**src/rtl/mem_port_arbiter.sv**
```systemverilog
// rtl/mem_port_arbiter.sv - fetch/data arbiter for one shared memory port with starvation guard
// Optional watchdog abort on missing mem_ack: define MEM_ARB_TIMEOUT_EN.
module mem_port_arbiter #(
    parameter int STARVE_MAX  = 4,
    parameter int TIMEOUT_CYC = 64
) (
    input  logic        clk,
    input  logic        rst,
    input  logic        if_req,
    input  logic [31:0] if_addr,
    output logic [31:0] if_rdata,
    output logic        if_ready,
    input  logic        dm_req,
    input  logic        dm_we,
    input  logic [31:0] dm_addr,
    input  logic [31:0] dm_wdata,
    output logic [31:0] dm_rdata,
    output logic        dm_ready,
    output logic        mem_req,
    output logic        mem_we,
    output logic [31:0] mem_addr,
    output logic [31:0] mem_wdata,
    input  logic [31:0] mem_rdata,
    input  logic        mem_ack,
    output logic        stall,
    output logic        err
);
    localparam int SW = (STARVE_MAX > 0) ? $clog2(STARVE_MAX + 1) : 1;
    localparam logic [SW-1:0] STARVE_LIM = SW'(STARVE_MAX);

    typedef enum logic [1:0] {IDLE, DATA, FETCH} state_t;

    state_t        r_state;
    logic          r_mem_req, r_mem_we;
    logic [31:0]   r_mem_addr, r_mem_wdata;
    logic          r_if_ready, r_dm_ready;
    logic [31:0]   r_if_rdata, r_dm_rdata;
    logic [SW-1:0] r_starve;

    logic          w_dm_elig, w_if_elig, w_starved, w_grant_dm, w_grant_if;
    logic          w_done;
    logic [31:0]   w_rsp;

    // A port whose ready is high this cycle was just served and must not be re-granted.
    assign w_dm_elig  = dm_req & ~r_dm_ready;
    assign w_if_elig  = if_req & ~r_if_ready;
    assign w_starved  = (r_starve == STARVE_LIM) & w_if_elig;
    assign w_grant_dm = w_dm_elig & ~w_starved;
    assign w_grant_if = w_if_elig & ~w_grant_dm;

`ifdef MEM_ARB_TIMEOUT_EN
    localparam int TW = (TIMEOUT_CYC > 2) ? $clog2(TIMEOUT_CYC) : 1;
    localparam logic [TW-1:0] TMO_LIM = TW'(TIMEOUT_CYC - 1);

    logic [TW-1:0] r_tmo_cnt;
    logic          r_err;
    logic          w_tmo;

    assign w_tmo  = (r_tmo_cnt == TMO_LIM);
    assign w_done = mem_ack | w_tmo;
    assign w_rsp  = mem_ack ? mem_rdata : 32'hDEADBEEF;
    assign err    = r_err;
`else
    assign w_done = mem_ack;
    assign w_rsp  = mem_rdata;
    assign err    = 1'b0;
`endif

    always_ff @(posedge clk) begin
        if (rst) begin
            r_state     <= IDLE;
            r_mem_req   <= 1'b0;
            r_mem_we    <= 1'b0;
            r_mem_addr  <= 32'h0;
            r_mem_wdata <= 32'h0;
            r_if_ready  <= 1'b0;
            r_dm_ready  <= 1'b0;
            r_if_rdata  <= 32'h0;
            r_dm_rdata  <= 32'h0;
            r_starve    <= '0;
`ifdef MEM_ARB_TIMEOUT_EN
            r_tmo_cnt   <= '0;
            r_err       <= 1'b0;
`endif
        end else begin
            r_if_ready <= 1'b0;
            r_dm_ready <= 1'b0;
            case (r_state)
                IDLE: begin
                    if (w_grant_dm) begin
                        r_state     <= DATA;
                        r_mem_req   <= 1'b1;
                        r_mem_we    <= dm_we;
                        r_mem_addr  <= dm_addr;
                        r_mem_wdata <= dm_wdata;
                        if (if_req && (r_starve != STARVE_LIM))
                            r_starve <= r_starve + 1'b1;
`ifdef MEM_ARB_TIMEOUT_EN
                        r_tmo_cnt   <= '0;
`endif
                    end else if (w_grant_if) begin
                        r_state     <= FETCH;
                        r_mem_req   <= 1'b1;
                        r_mem_we    <= 1'b0;
                        r_mem_addr  <= if_addr;
                        r_mem_wdata <= 32'h0;
                        r_starve    <= '0;
`ifdef MEM_ARB_TIMEOUT_EN
                        r_tmo_cnt   <= '0;
`endif
                    end
                end
                DATA, FETCH: begin
                    if (w_done) begin
                        r_state   <= IDLE;
                        r_mem_req <= 1'b0;
                        if (r_state == DATA) begin
                            r_dm_rdata <= w_rsp;
                            r_dm_ready <= 1'b1;
                        end else begin
                            r_if_rdata <= w_rsp;
                            r_if_ready <= 1'b1;
                        end
`ifdef MEM_ARB_TIMEOUT_EN
                        if (!mem_ack)
                            r_err <= 1'b1;
`endif
                    end
`ifdef MEM_ARB_TIMEOUT_EN
                    else begin
                        r_tmo_cnt <= r_tmo_cnt + 1'b1;
                    end
`endif
                end
                default: r_state <= IDLE;
            endcase
        end
    end

    assign mem_req   = r_mem_req;
    assign mem_we    = r_mem_we;
    assign mem_addr  = r_mem_addr;
    assign mem_wdata = r_mem_wdata;
    assign if_ready  = r_if_ready;
    assign dm_ready  = r_dm_ready;
    assign if_rdata  = r_if_rdata;
    assign dm_rdata  = r_dm_rdata;
    assign stall     = (if_req & ~r_if_ready) | (dm_req & ~r_dm_ready);
endmodule

```
**config.mk**
```make
export PLATFORM = ihp-sg13g2
export DESIGN_NAME = mem_port_arbiter
export DESIGN_NICKNAME = d
export VERILOG_FILES = /design/src/rtl/mem_port_arbiter.sv
export SDC_FILE = /design/constraint.sdc
export NUM_CORES = 1
export LEC_CHECK = 0
export BUFFER_PORTS_ARGS = -buffer_cell sg13g2_buf_2
export CORE_UTILIZATION = 30
export DETAILED_ROUTE_END_ITERATION = 10
export GPL_ROUTABILITY_DRIVEN = 0
export PLACE_DENSITY = 0.59
export SYNTH_ARGS = -nofsm -noshare
export SYNTH_HDL_FRONTEND = slang
export SYNTH_SLANG_ARGS = --single-unit
```
**constraint.sdc**
```tcl
create_clock -name clk -period 1.25 [get_ports clk]
set_input_delay 0.0625 -clock clk [delete_from_list [all_inputs] [get_ports clk]]
set_output_delay 0.0625 -clock clk [all_outputs]
set_load 0.005 [all_outputs]
```
==> results.sh, run 1 <==
export IMPL_fin_crit_ps=1160
export IMPL_hold_path_class="in -> reg"
export IMPL_worstSetupPathType="in -> reg"
export IMPL_ir_drop_mv=13.3
export IMPL_dp_cells=1148
export IMPL_ys_types=26
export IMPL_worst_slack_ps=85.3
export IMPL_final_cell_mix="buf_2 (285), nand2_1 (184), dfrbpq_1 (137), tiehi (137), dlygate4sd3_1 (130)"
export IMPL_power_density_nw_per_um2=686
export IMPL_finalSetupViolations=0
export IMPL_port_buffers=266
export IMPL_final_nets=1463
export IMPL_synth_area_um2=11700
export IMPL_final_hold_viol_count=0
export IMPL_wl_mm=34.7
export IMPL_netSwitchingFraction_pct=17.9
export IMPL_cts_num_sinks=137
export IMPL_path_clk_slew_ps=20
export IMPL_numCtsBuffers=49
export IMPL_worst_ep_arrival_time_ps=1390
export IMPL_grt_overflow=0
export IMPL_p_leak_uw=1.32
export IMPL_syn_to_final_growth_pct=63.0
export IMPL_drv_fanout=1
export IMPL_die_y_um=233
export IMPL_via_per_inst=5.15
export IMPL_pin_count=268
export IMPL_skew_ps=5.64
export IMPL_ant_nets=0
export IMPL_firstDrtPassIters=4
export IMPL_cts_max_level=5
export IMPL_status="complete, but fails checks"
export IMPL_detail_route_iter0_violations=361
export IMPL_initial_core_util_pct=30.8
export IMPL_n_tap_cell=0
export IMPL_grt_usage_pct=8.37
export IMPL_endpoint_kind="flip-flop"
export IMPL_grt_pass1_wl_mm=52.0
export IMPL_clk_latency_ps=370
export IMPL_combPwrFrac_pct=10.1
export IMPL_post_drt_wl_per_cell_um=25.9
export IMPL_relSlewSlack_pct=89.9
export IMPL_fp_dieW_um=233
export IMPL_violations="fanout limit"
export IMPL_internal_power_uw=10800
export IMPL_finalNonFillerCells=1336
export IMPL_startpoint_type="input port"
export IMPL_cts_path_max_buffers=3
export IMPL_vias=6877
export IMPL_synth_seq_cells=137
export IMPL_syn_avg_cell_area_um2=16.6
export IMPL_cts_setup_buffers=0
export IMPL_synth_yosys_seq_area_share_pct=57.2
export IMPL_layout_drive_gt1_share_pct=25.9
export IMPL_post_place_ws_ps=79.7
export IMPL_sequentialPowerShare_pct=48.5
export IMPL_clockPowerShare_pct=41.4
export IMPL_rows=51
export IMPL_final_max_slew_viol_count=0
export IMPL_crit_required_ps=1480
export IMPL_cts_root_buf="buf_8"
export IMPL_syn_inst=705
export IMPL_antenna_found_initial=0
export IMPL_tightest_slew_ps=254
export IMPL_setup_tns_ps=0
export IMPL_post_route_drc_count=0
export IMPL_cts_tree="done"
export IMPL_grt_max_degree=17
export IMPL_synth_ff_type="dfrbpq_1"
export IMPL_grt_pass1_vias=7313
export IMPL_rsz0062_at_grt="false"
export IMPL_fillCellCount=2207
export IMPL_drv_cap=0
export IMPL_core_area_um2=38000
export IMPL_switchingPower_uw=2350
export IMPL_crit_fanout=7
export IMPL_ys_warn_count=1
export IMPL_dp_hpwl_mm=26.5
export IMPL_die_area_um2=54200
export IMPL_fmax_mhz=859
export IMPL_period_share_pct=93.2
export IMPL_diodes=0
export IMPL_final_common_cell="buf_2"
repair_timing:
action	in CTS	in global routing
endpoints found under the hold margin	134	0
resized for setup	0	6
setup endpoints to repair	0	28
hold buffers	130	0
Yosys cell counts, types with 3 or more instances:
cell type  number  area share [%]
inv_1          35             1.6
buf_8           4            0.80
buf_2          24             1.9
dfrbpq_1      137              57
buf_1          42             2.6
o21ai_1        35             2.7
nand4_1        12             1.1
a21oi_1       115             8.9
nor2b_1         3            0.23
nor2_1          4            0.25
nand2_1       185              11
and2_1         33             2.6
a221oi_1       55             6.8
nand2b_1        3            0.23
nand3_1         6            0.46
layout make-up:
class | instances | area (um2) | area share [%]
Sequential cell | 137 | 6710 | 35.1
Timing Repair Buffer | 507 | 5460 | 28.6
Multi-Input combinational cell | 461 | 4200 | 22.0
Clock buffer | 49 | 1500 | 7.87
Tie cell | 138 | 1000 | 5.24
Inverter | 35 | 191 | 0.996
Clock inverter | 9 | 49.0 | 0.256
worst max-delay path, stage by stage:
cell and delay [ps]:
dlygate4sd3_1 360, buf_2 120, nor2b_1 160, nand3_1 190, buf_4 150, buf_1 150
a21oi_1 110, a221oi_1 90
metal layers:
metal   global-route usage (%)  share of wire [%]  up-vias  wire length, um
Metal1                       -                  -     3646                -
Metal2                    20.1                 52     3121            17900
Metal3                    13.9                 46      110            16100
Metal4                       0                2.0        0              706
Metal5                       0                  0        -                0
flip-flops by register name, indices dropped and copies added, names as in the netlist:
name	cells
if_rdata	32
dm_rdata	32
dm_ready	1
mem_wdata	32
if_ready	1
mem_we	1
mem_req	1
r_starve	3
r_state	2
mem_addr	32
final timing paths:
| check | end | startpoint | depth (start not counted) | slack (ps) |
|---|---|---|---|---|
| worst max-delay path | mem_addr[6] | if_req | 8 | 90 |
| worst min-delay path | mem_wdata[19] | rst | 3 | 40 |
| worst max register to register | mem_wdata[12] | if_ready | 6 | 110 |
| worst min register to register | if_rdata[0] | if_rdata[0] | 2 | 290 |
metrics by stage:
step                      total power (uW)  utilization, %  cell area [um2]  hold slack, ps
after floorplan                       6890               -            12700             168
after detailed placement              7470            40.6            15400             244
after global routing                 13600            50.3            19100            23.2
final                                13100            50.3            19100            36.5
after global placement                7460            40.6            15400             242
after CTS                            13200            50.2            19100           0.646
cell families (layout without fill, tap and decap cells):
logic type	count (synthesis)	count (layout)	share of synthesized area, %
DFF	137	137	57.2
AOI/OAI and AO/OA	206	206	18.5
buffers and inverters	105	600	6.88
other	2	138	0.124
and+or+nand+nor	255	255	17.2
power by group through the flow:
stage	clock network (uW)	logic (uW)	registers [uW]
after floorplan	0	496	6390
after global placement	0	1060	6410
after detailed placement	0	1060	6410
after CTS	5520	1320	6360
after global routing	5760	1460	6380
final	5430	1330	6360
No activity file was read; power rests on OpenSTA's default activity.
==> run 2, diff against run 1 <==
- clock period: 1.25 -> 1.3 ns (I/O delays scaled with it)
==> run 2 against run 1 <==
Compared with the run above:
- the run still ends with fanout limit unresolved
- final area hardly changed
- clock power is 3% lower
- first-iteration DRC count decreased by 0.28%
- die area is the same
- sequential share of layout area about the same
- non-clock buffer count down 1
- wire length rose by 1.2%
- highest routed layer is now Metal5
==> results.sh, run 2 (synthesized netlist as in run 1, its figures left out) <==
export IMPL_ant_nets=0
export IMPL_crit_slowest_cell="dlygate4sd3_1"
export IMPL_fin_crit_ps=1210
export IMPL_post_dp_cell_area_um2=15500
export IMPL_grt_pass1_wl_mm=52.8
export IMPL_antenna_found_initial=0
export IMPL_final_common_cell="buf_2"
export IMPL_syn_to_final_growth_pct=63.0
export IMPL_crit_top_cell="buf_8"
export IMPL_stdcell_area_um2=19100
export IMPL_violations="fanout limit"
export IMPL_rsz0062_at_grt="false"
export IMPL_startpoint_type="input port"
export IMPL_ir_drop_mv=15.3
export IMPL_cts_tree="done"
export IMPL_switchingPower_uw=2280
export IMPL_post_place_ws_ps=125
export IMPL_combPwrFrac_pct=10.2
export IMPL_grt_max_degree=17
export IMPL_detail_route_iter0_violations=360
export IMPL_finalNonFillerCells=1335
export IMPL_tightest_slew_ps=300
export IMPL_wl_metal4_um=414
export IMPL_final_nets=1462
export IMPL_grt_usage_pct=8.53
export IMPL_hold_path_depth=4
export IMPL_cts_max_level=5
export IMPL_cts_num_sinks=137
export IMPL_grt_pass1_vias=7390
export IMPL_finalSetupViolations=0
export IMPL_die_y_um=233
export IMPL_fillCellCount=2152
export IMPL_diodes=0
export IMPL_cts_path_max_buffers=3
export IMPL_r2r_start="if_ready"
export IMPL_initial_core_util_pct=30.8
export IMPL_pin_count=268
export IMPL_port_buffers=266
export IMPL_cts_root_buf="buf_8"
export IMPL_fp_dieW_um=233
export IMPL_crit_required_ps=1520
export IMPL_drv_fanout=1
export IMPL_r2r_cells=6
export IMPL_worst_ep_arrival_time_ps=1430
export IMPL_p_leak_uw=1.33
export IMPL_endpoint_kind="flip-flop"
export IMPL_final_hold_viol_count=0
export IMPL_core_area_um2=38000
export IMPL_numCtsBuffers=49
export IMPL_n_tap_cell=0
export IMPL_die_area_um2=54200
export IMPL_path_clk_slew_ps=20
export IMPL_min_from="dm_addr[25]"
export IMPL_via_per_inst=5.15
export IMPL_metal2_length_mm=18.4
export IMPL_cpPeakStageDelay_ps=380
export IMPL_grt_overflow=0
export IMPL_clk_latency_ps=370
export IMPL_dp_cells=1148
export IMPL_wl_metal3_mm=16.2
export IMPL_drv_cap=0
export IMPL_worst_slack_ps=85.9
export IMPL_power_density_nw_per_um2=661
export IMPL_rows=51
export IMPL_dp_hpwl_mm=26.5
export IMPL_setup_tns_ps=0
export IMPL_status="complete, but fails checks"
export IMPL_hold_path_class="in -> reg"
export IMPL_startpoint="if_req"
export IMPL_relSlewSlack_pct=88.0
export IMPL_layout_drive_gt1_share_pct=26.1
export IMPL_cp_cell_sequence="dlygate4sd3_1 > buf_2 > nor2b_1 > o21ai_1 > buf_8 > buf_8 > buf_1 > a21oi_1 > a221oi_1"
export IMPL_vias=6878
export IMPL_worstSetupPathType="in -> reg"
export IMPL_sequentialPowerShare_pct=48.4
export IMPL_wl_mm=35.1
export IMPL_firstDrtPassIters=4
export IMPL_netSwitchingFraction_pct=18.0
export IMPL_crit_fanout=8
export IMPL_final_max_slew_viol_count=0
export IMPL_internal_power_uw=10400
export IMPL_post_route_drc_count=0
export IMPL_post_drt_wl_per_cell_um=26.3
export IMPL_fmax_mhz=824
export IMPL_skew_ps=6.05
export IMPL_period_share_pct=93.4
export IMPL_clockPowerShare_pct=41.4
export IMPL_final_cell_mix="buf_2 (291), nand2_1 (185), dfrbpq_1 (137), tiehi (137), dlygate4sd3_1 (129)"
==> run 2: cell count changes in the layout (fill, tap and decap cells not counted), sizes merged <==
cell         change
dlygate4sd3      -1
==> run 2: worst paths after layout <==
check / slack (ps) / to
setup / recovery: 90 / mem_addr[31]
hold / removal: 20 / mem_addr[25]
setup reg to reg: 110 / mem_wdata[4]
hold reg to reg: 290 / if_rdata[0]
==> run 2: stage by stage <==
step,power (uW),util [%],hold slack [ps]
floorplan,6620,-,171
global placement,7190,40.6,242
detailed placement,7200,40.6,247
CTS,12800,50.3,1.97
global route,13100,50.3,20.2
finish,12600,50.3,18.5
==> run 2: final cells by class <==
cell class	count	area (um2)	share of cell area, %
tie	138	1000	5.24
sequential	137	6710	35.1
multi-input combinational	461	4190	21.9
timing repair buffer	506	5470	28.6
clock buffer	49	1500	7.87
inverter	35	191	0.996
clock inverter	9	49.0	0.256
==> run 2: layer usage <==
metal	track usage [%]	share of wire [%]
Metal2	20.6	52
Metal4	0.120	1.2
Metal3	14.0	46
Metal5	0	0.071
==> run 2: power by group through the flow <==
stage          clock (uW)  combinational (uW)  sequential [uW]
2_1_floorplan           0                 477             6140
3_3_place_gp            0                1030             6160
3_5_place_dp            0                1040             6160
4_1_cts              5350                1280             6120
5_1_grt              5560                1420             6130
6_report             5240                1290             6120
==> run 2: repair_timing <==
action | in CTS | in global routing
setup endpoints to repair | 0 | 1
gates resized for setup | 0 | 1
setup buffers | 0 | 0
hold buffers | 129 | 0
hold endpoints to repair | 134 | 0
==> run 2: critical path, delay by kind of cell <==
family,cells,cell delay (ps)
AND/OR/NAND/NOR,1,90
buffers and inverters,5,870
AO/OA/AOI/OAI,3,410
==> run 3, diff against run 2 <==
- ABC_AREA: default -> 1
- clock period: 1.3 -> 1.5 ns (I/O delays scaled with it)
==> run 3 against run 2 <==
Compared with the run above:
- the flow still finishes with violations (fanout limit)
- core utilization fell by 0.31 points
- flip-flop and latch count did not move
- hold slack improved by 22 ps
- synthesized cell count fell by 10%
- critical path depth fell by 1
==> results.sh, run 3 <==
export IMPL_vias=6219
export IMPL_cts_tree="done"
export IMPL_whs_ps=40.6
export IMPL_initial_core_util_pct=30.7
export IMPL_firstDrtPassIters=4
export IMPL_synth_top_cells_by_count="dfrbpq_1 (137), nor2_1 (123), o21ai_1 (110), a21oi_1 (81), nor3_1 (44)"
export IMPL_die_area_um2=52000
export IMPL_cts_num_sinks=137
export IMPL_cp_depth=8
export IMPL_synth_seq_cells=137
export IMPL_finalNonFillerCells=1253
export IMPL_synthMuxAreaShare_pct=0
export IMPL_diodes=0
export IMPL_port_buffers=266
export IMPL_p_leak_uw=1.28
export IMPL_grt_max_degree=17
export IMPL_cts_max_level=5
export IMPL_synth_area_um2=11200
export IMPL_dp_cells=1061
export IMPL_wl_mm=31.2
export IMPL_numCtsBuffers=49
export IMPL_min_from="if_req"
export IMPL_power_density_nw_per_um2=619
export IMPL_ys_types=24
export IMPL_r2r_cells=8
export IMPL_die_y_um=228
export IMPL_drv_fanout=1
export IMPL_detail_route_iter0_violations=317
export IMPL_synth_top_cell_by_area="dfrbpq_1"
export IMPL_cts_root_buf="buf_8"
export IMPL_fin_crit_ps=1380
export IMPL_skew_ps=4.50
export IMPL_status="complete, but fails checks"
export IMPL_relSlewSlack_pct=91.0
export IMPL_worst_slack_ps=122
export IMPL_period_share_pct=91.9
export IMPL_wl_metal4_um=312
export IMPL_crit_slowest_cell="dlygate4sd3_1"
export IMPL_syn_inst=633
export IMPL_fp_dieW_um=228
export IMPL_ant_nets=0
export IMPL_via_per_inst=4.96
export IMPL_synthXorXnorAreaFrac_pct=0
export IMPL_synth_comb_area_leader="compound AO/OA/AOI/OAI gates"
export IMPL_clk_latency_ps=360
export IMPL_crit_required_ps=1740
export IMPL_yosys_area_share_simple_pct=15.4
export IMPL_cp_cell_sequence="inv_1 > nand2_1 > a21oi_2 > buf_1 > buf_2 > o21ai_1 > nor3_1 > dlygate4sd3_1"
export IMPL_worstSetupPathType="reg -> reg"
export IMPL_violations="fanout limit"
export IMPL_syn_avg_cell_area_um2=17.6
export IMPL_rsz0062_at_grt="false"
export IMPL_final_cell_mix="buf_2 (279), dfrbpq_1 (137), tiehi (137)"
export IMPL_cts_path_max_buffers=3
export IMPL_hold_path_class="in -> reg"
export IMPL_synth_ff_type="dfrbpq_1"
export IMPL_synth_yosys_seq_area_share_pct=60.1
export IMPL_rows=50
export IMPL_crit_family="buffers and inverters"
export IMPL_ir_drop_mv=10.1
export IMPL_final_nets=1380
export IMPL_post_route_drc_count=0
export IMPL_core_area_um2=36400
export IMPL_antenna_found_initial=0
export IMPL_reg2reg_to="mem_addr[31]"
export IMPL_wl_metal3_mm=14.9
export IMPL_synth_area_leaders="dfrbpq_1 (60%), o21ai_1 (8.9%), nor2_1 (8.0%)"
export IMPL_pin_count=268
export IMPL_worst_ep_arrival_time_ps=1620
export IMPL_post_place_ws_ps=251
export IMPL_drv_cap=0
export IMPL_grt_usage_pct=7.86
export IMPL_grt_pass1_wl_mm=46.7
export IMPL_path_buf_inv=4
export IMPL_metal2_length_mm=16.0
export IMPL_path_clk_slew_ps=20
export IMPL_grt_overflow=0
export IMPL_tightest_slew_ps=227
export IMPL_final_common_cell="buf_2"
export IMPL_synth_top_area_share_pct=60.1
export IMPL_r2r_start="if_ready"
export IMPL_dp_hpwl_mm=22.5
export IMPL_synth_compound_area_share_pct=15.6
export IMPL_crit_fanout=7
export IMPL_final_max_slew_viol_count=0
export IMPL_setup_tns_ps=0
export IMPL_post_drt_wl_per_cell_um=24.9
export IMPL_finalSetupViolations=0
export IMPL_r2r_slack_ps=120
export IMPL_synthMostInstantiatedCell="dfrbpq_1"
export IMPL_startpoint="if_ready"
export IMPL_syn_to_final_growth_pct=62.7
export IMPL_endpoint_kind="flip-flop"
export IMPL_critical_path_endpoint="mem_addr[31]"
export IMPL_final_hold_viol_count=0
export IMPL_layout_drive_gt1_share_pct=28.3
export IMPL_fmax_mhz=725
export IMPL_n_tap_cell=0
export IMPL_startpoint_type="flip-flop"
export IMPL_grt_pass1_vias=6687
export IMPL_cpPeakStageDelay_ps=390
export IMPL_ys_warn_count=1
## run 3: metal layers
| metal | GRT usage [%] | vias to the layer above | share of wire, % |
|---|---|---|---|
| Metal4 | 0.118 | 2 | 1.0 |
| Metal5 | 0 | - | 0.019 |
| Metal2 | 18.5 | 2839 | 51 |
| Metal3 | 13.3 | 68 | 48 |
| Metal1 | - | 3310 | - |
## run 3: where the power goes
group | switching, uW | internal, uW
Clock | 1340 | 3170
Sequential | 114 | 5360
Combinational | 614 | 640
## run 3: worst min-delay path by stage
stage,end,cells past startpoint
after floorplan,dm_rdata[25],2
after global placement,mem_addr[29],3
after detailed placement,dm_rdata[11],3
after CTS,r_starve[0],5
after global routing,r_starve[0],5
final,r_starve[0],5
## run 3: per-stage QoR
step | utilization, % | area (um2) | total power, uW
finish | 50.0 | 18200 | 11200
detailed placement | 39.8 | 14500 | 6530
CTS | 49.9 | 18200 | 11300
global route | 50.0 | 18200 | 11700
global placement | 39.8 | 14500 | 6520
floorplan | - | 12200 | 6050
## run 3: timing repair
action                     CTS  global route
resized for setup            0             0
setup endpoints to repair    0             3
hold buffers               131             0
hold endpoints to repair   134             0
setup buffers                0             3
## run 3: final cells by class
class | count | area (um2)
Inverter | 48 | 287
Clock inverter | 9 | 49.0
Multi-Input combinational cell | 399 | 3470
Sequential cell | 137 | 6710
Clock buffer | 49 | 1500
Fill cell | 2101 | 18200
Timing Repair Buffer | 473 | 5150
Tie cell | 138 | 1000
## run 3: logic make-up after synthesis
group,count (synthesis)
AND/OR/NAND/NOR,207
AO/OA/AOI/OAI,192
flip-flops,137
buffers and inverters,95
other,2
## run 3: worst min-delay path, delay by kind of cell
kind	cells	cell delay (ps)
AOI/OAI and AO/OA	2	140
and+or+nand+nor	1	40
buffers and inverters	2	110
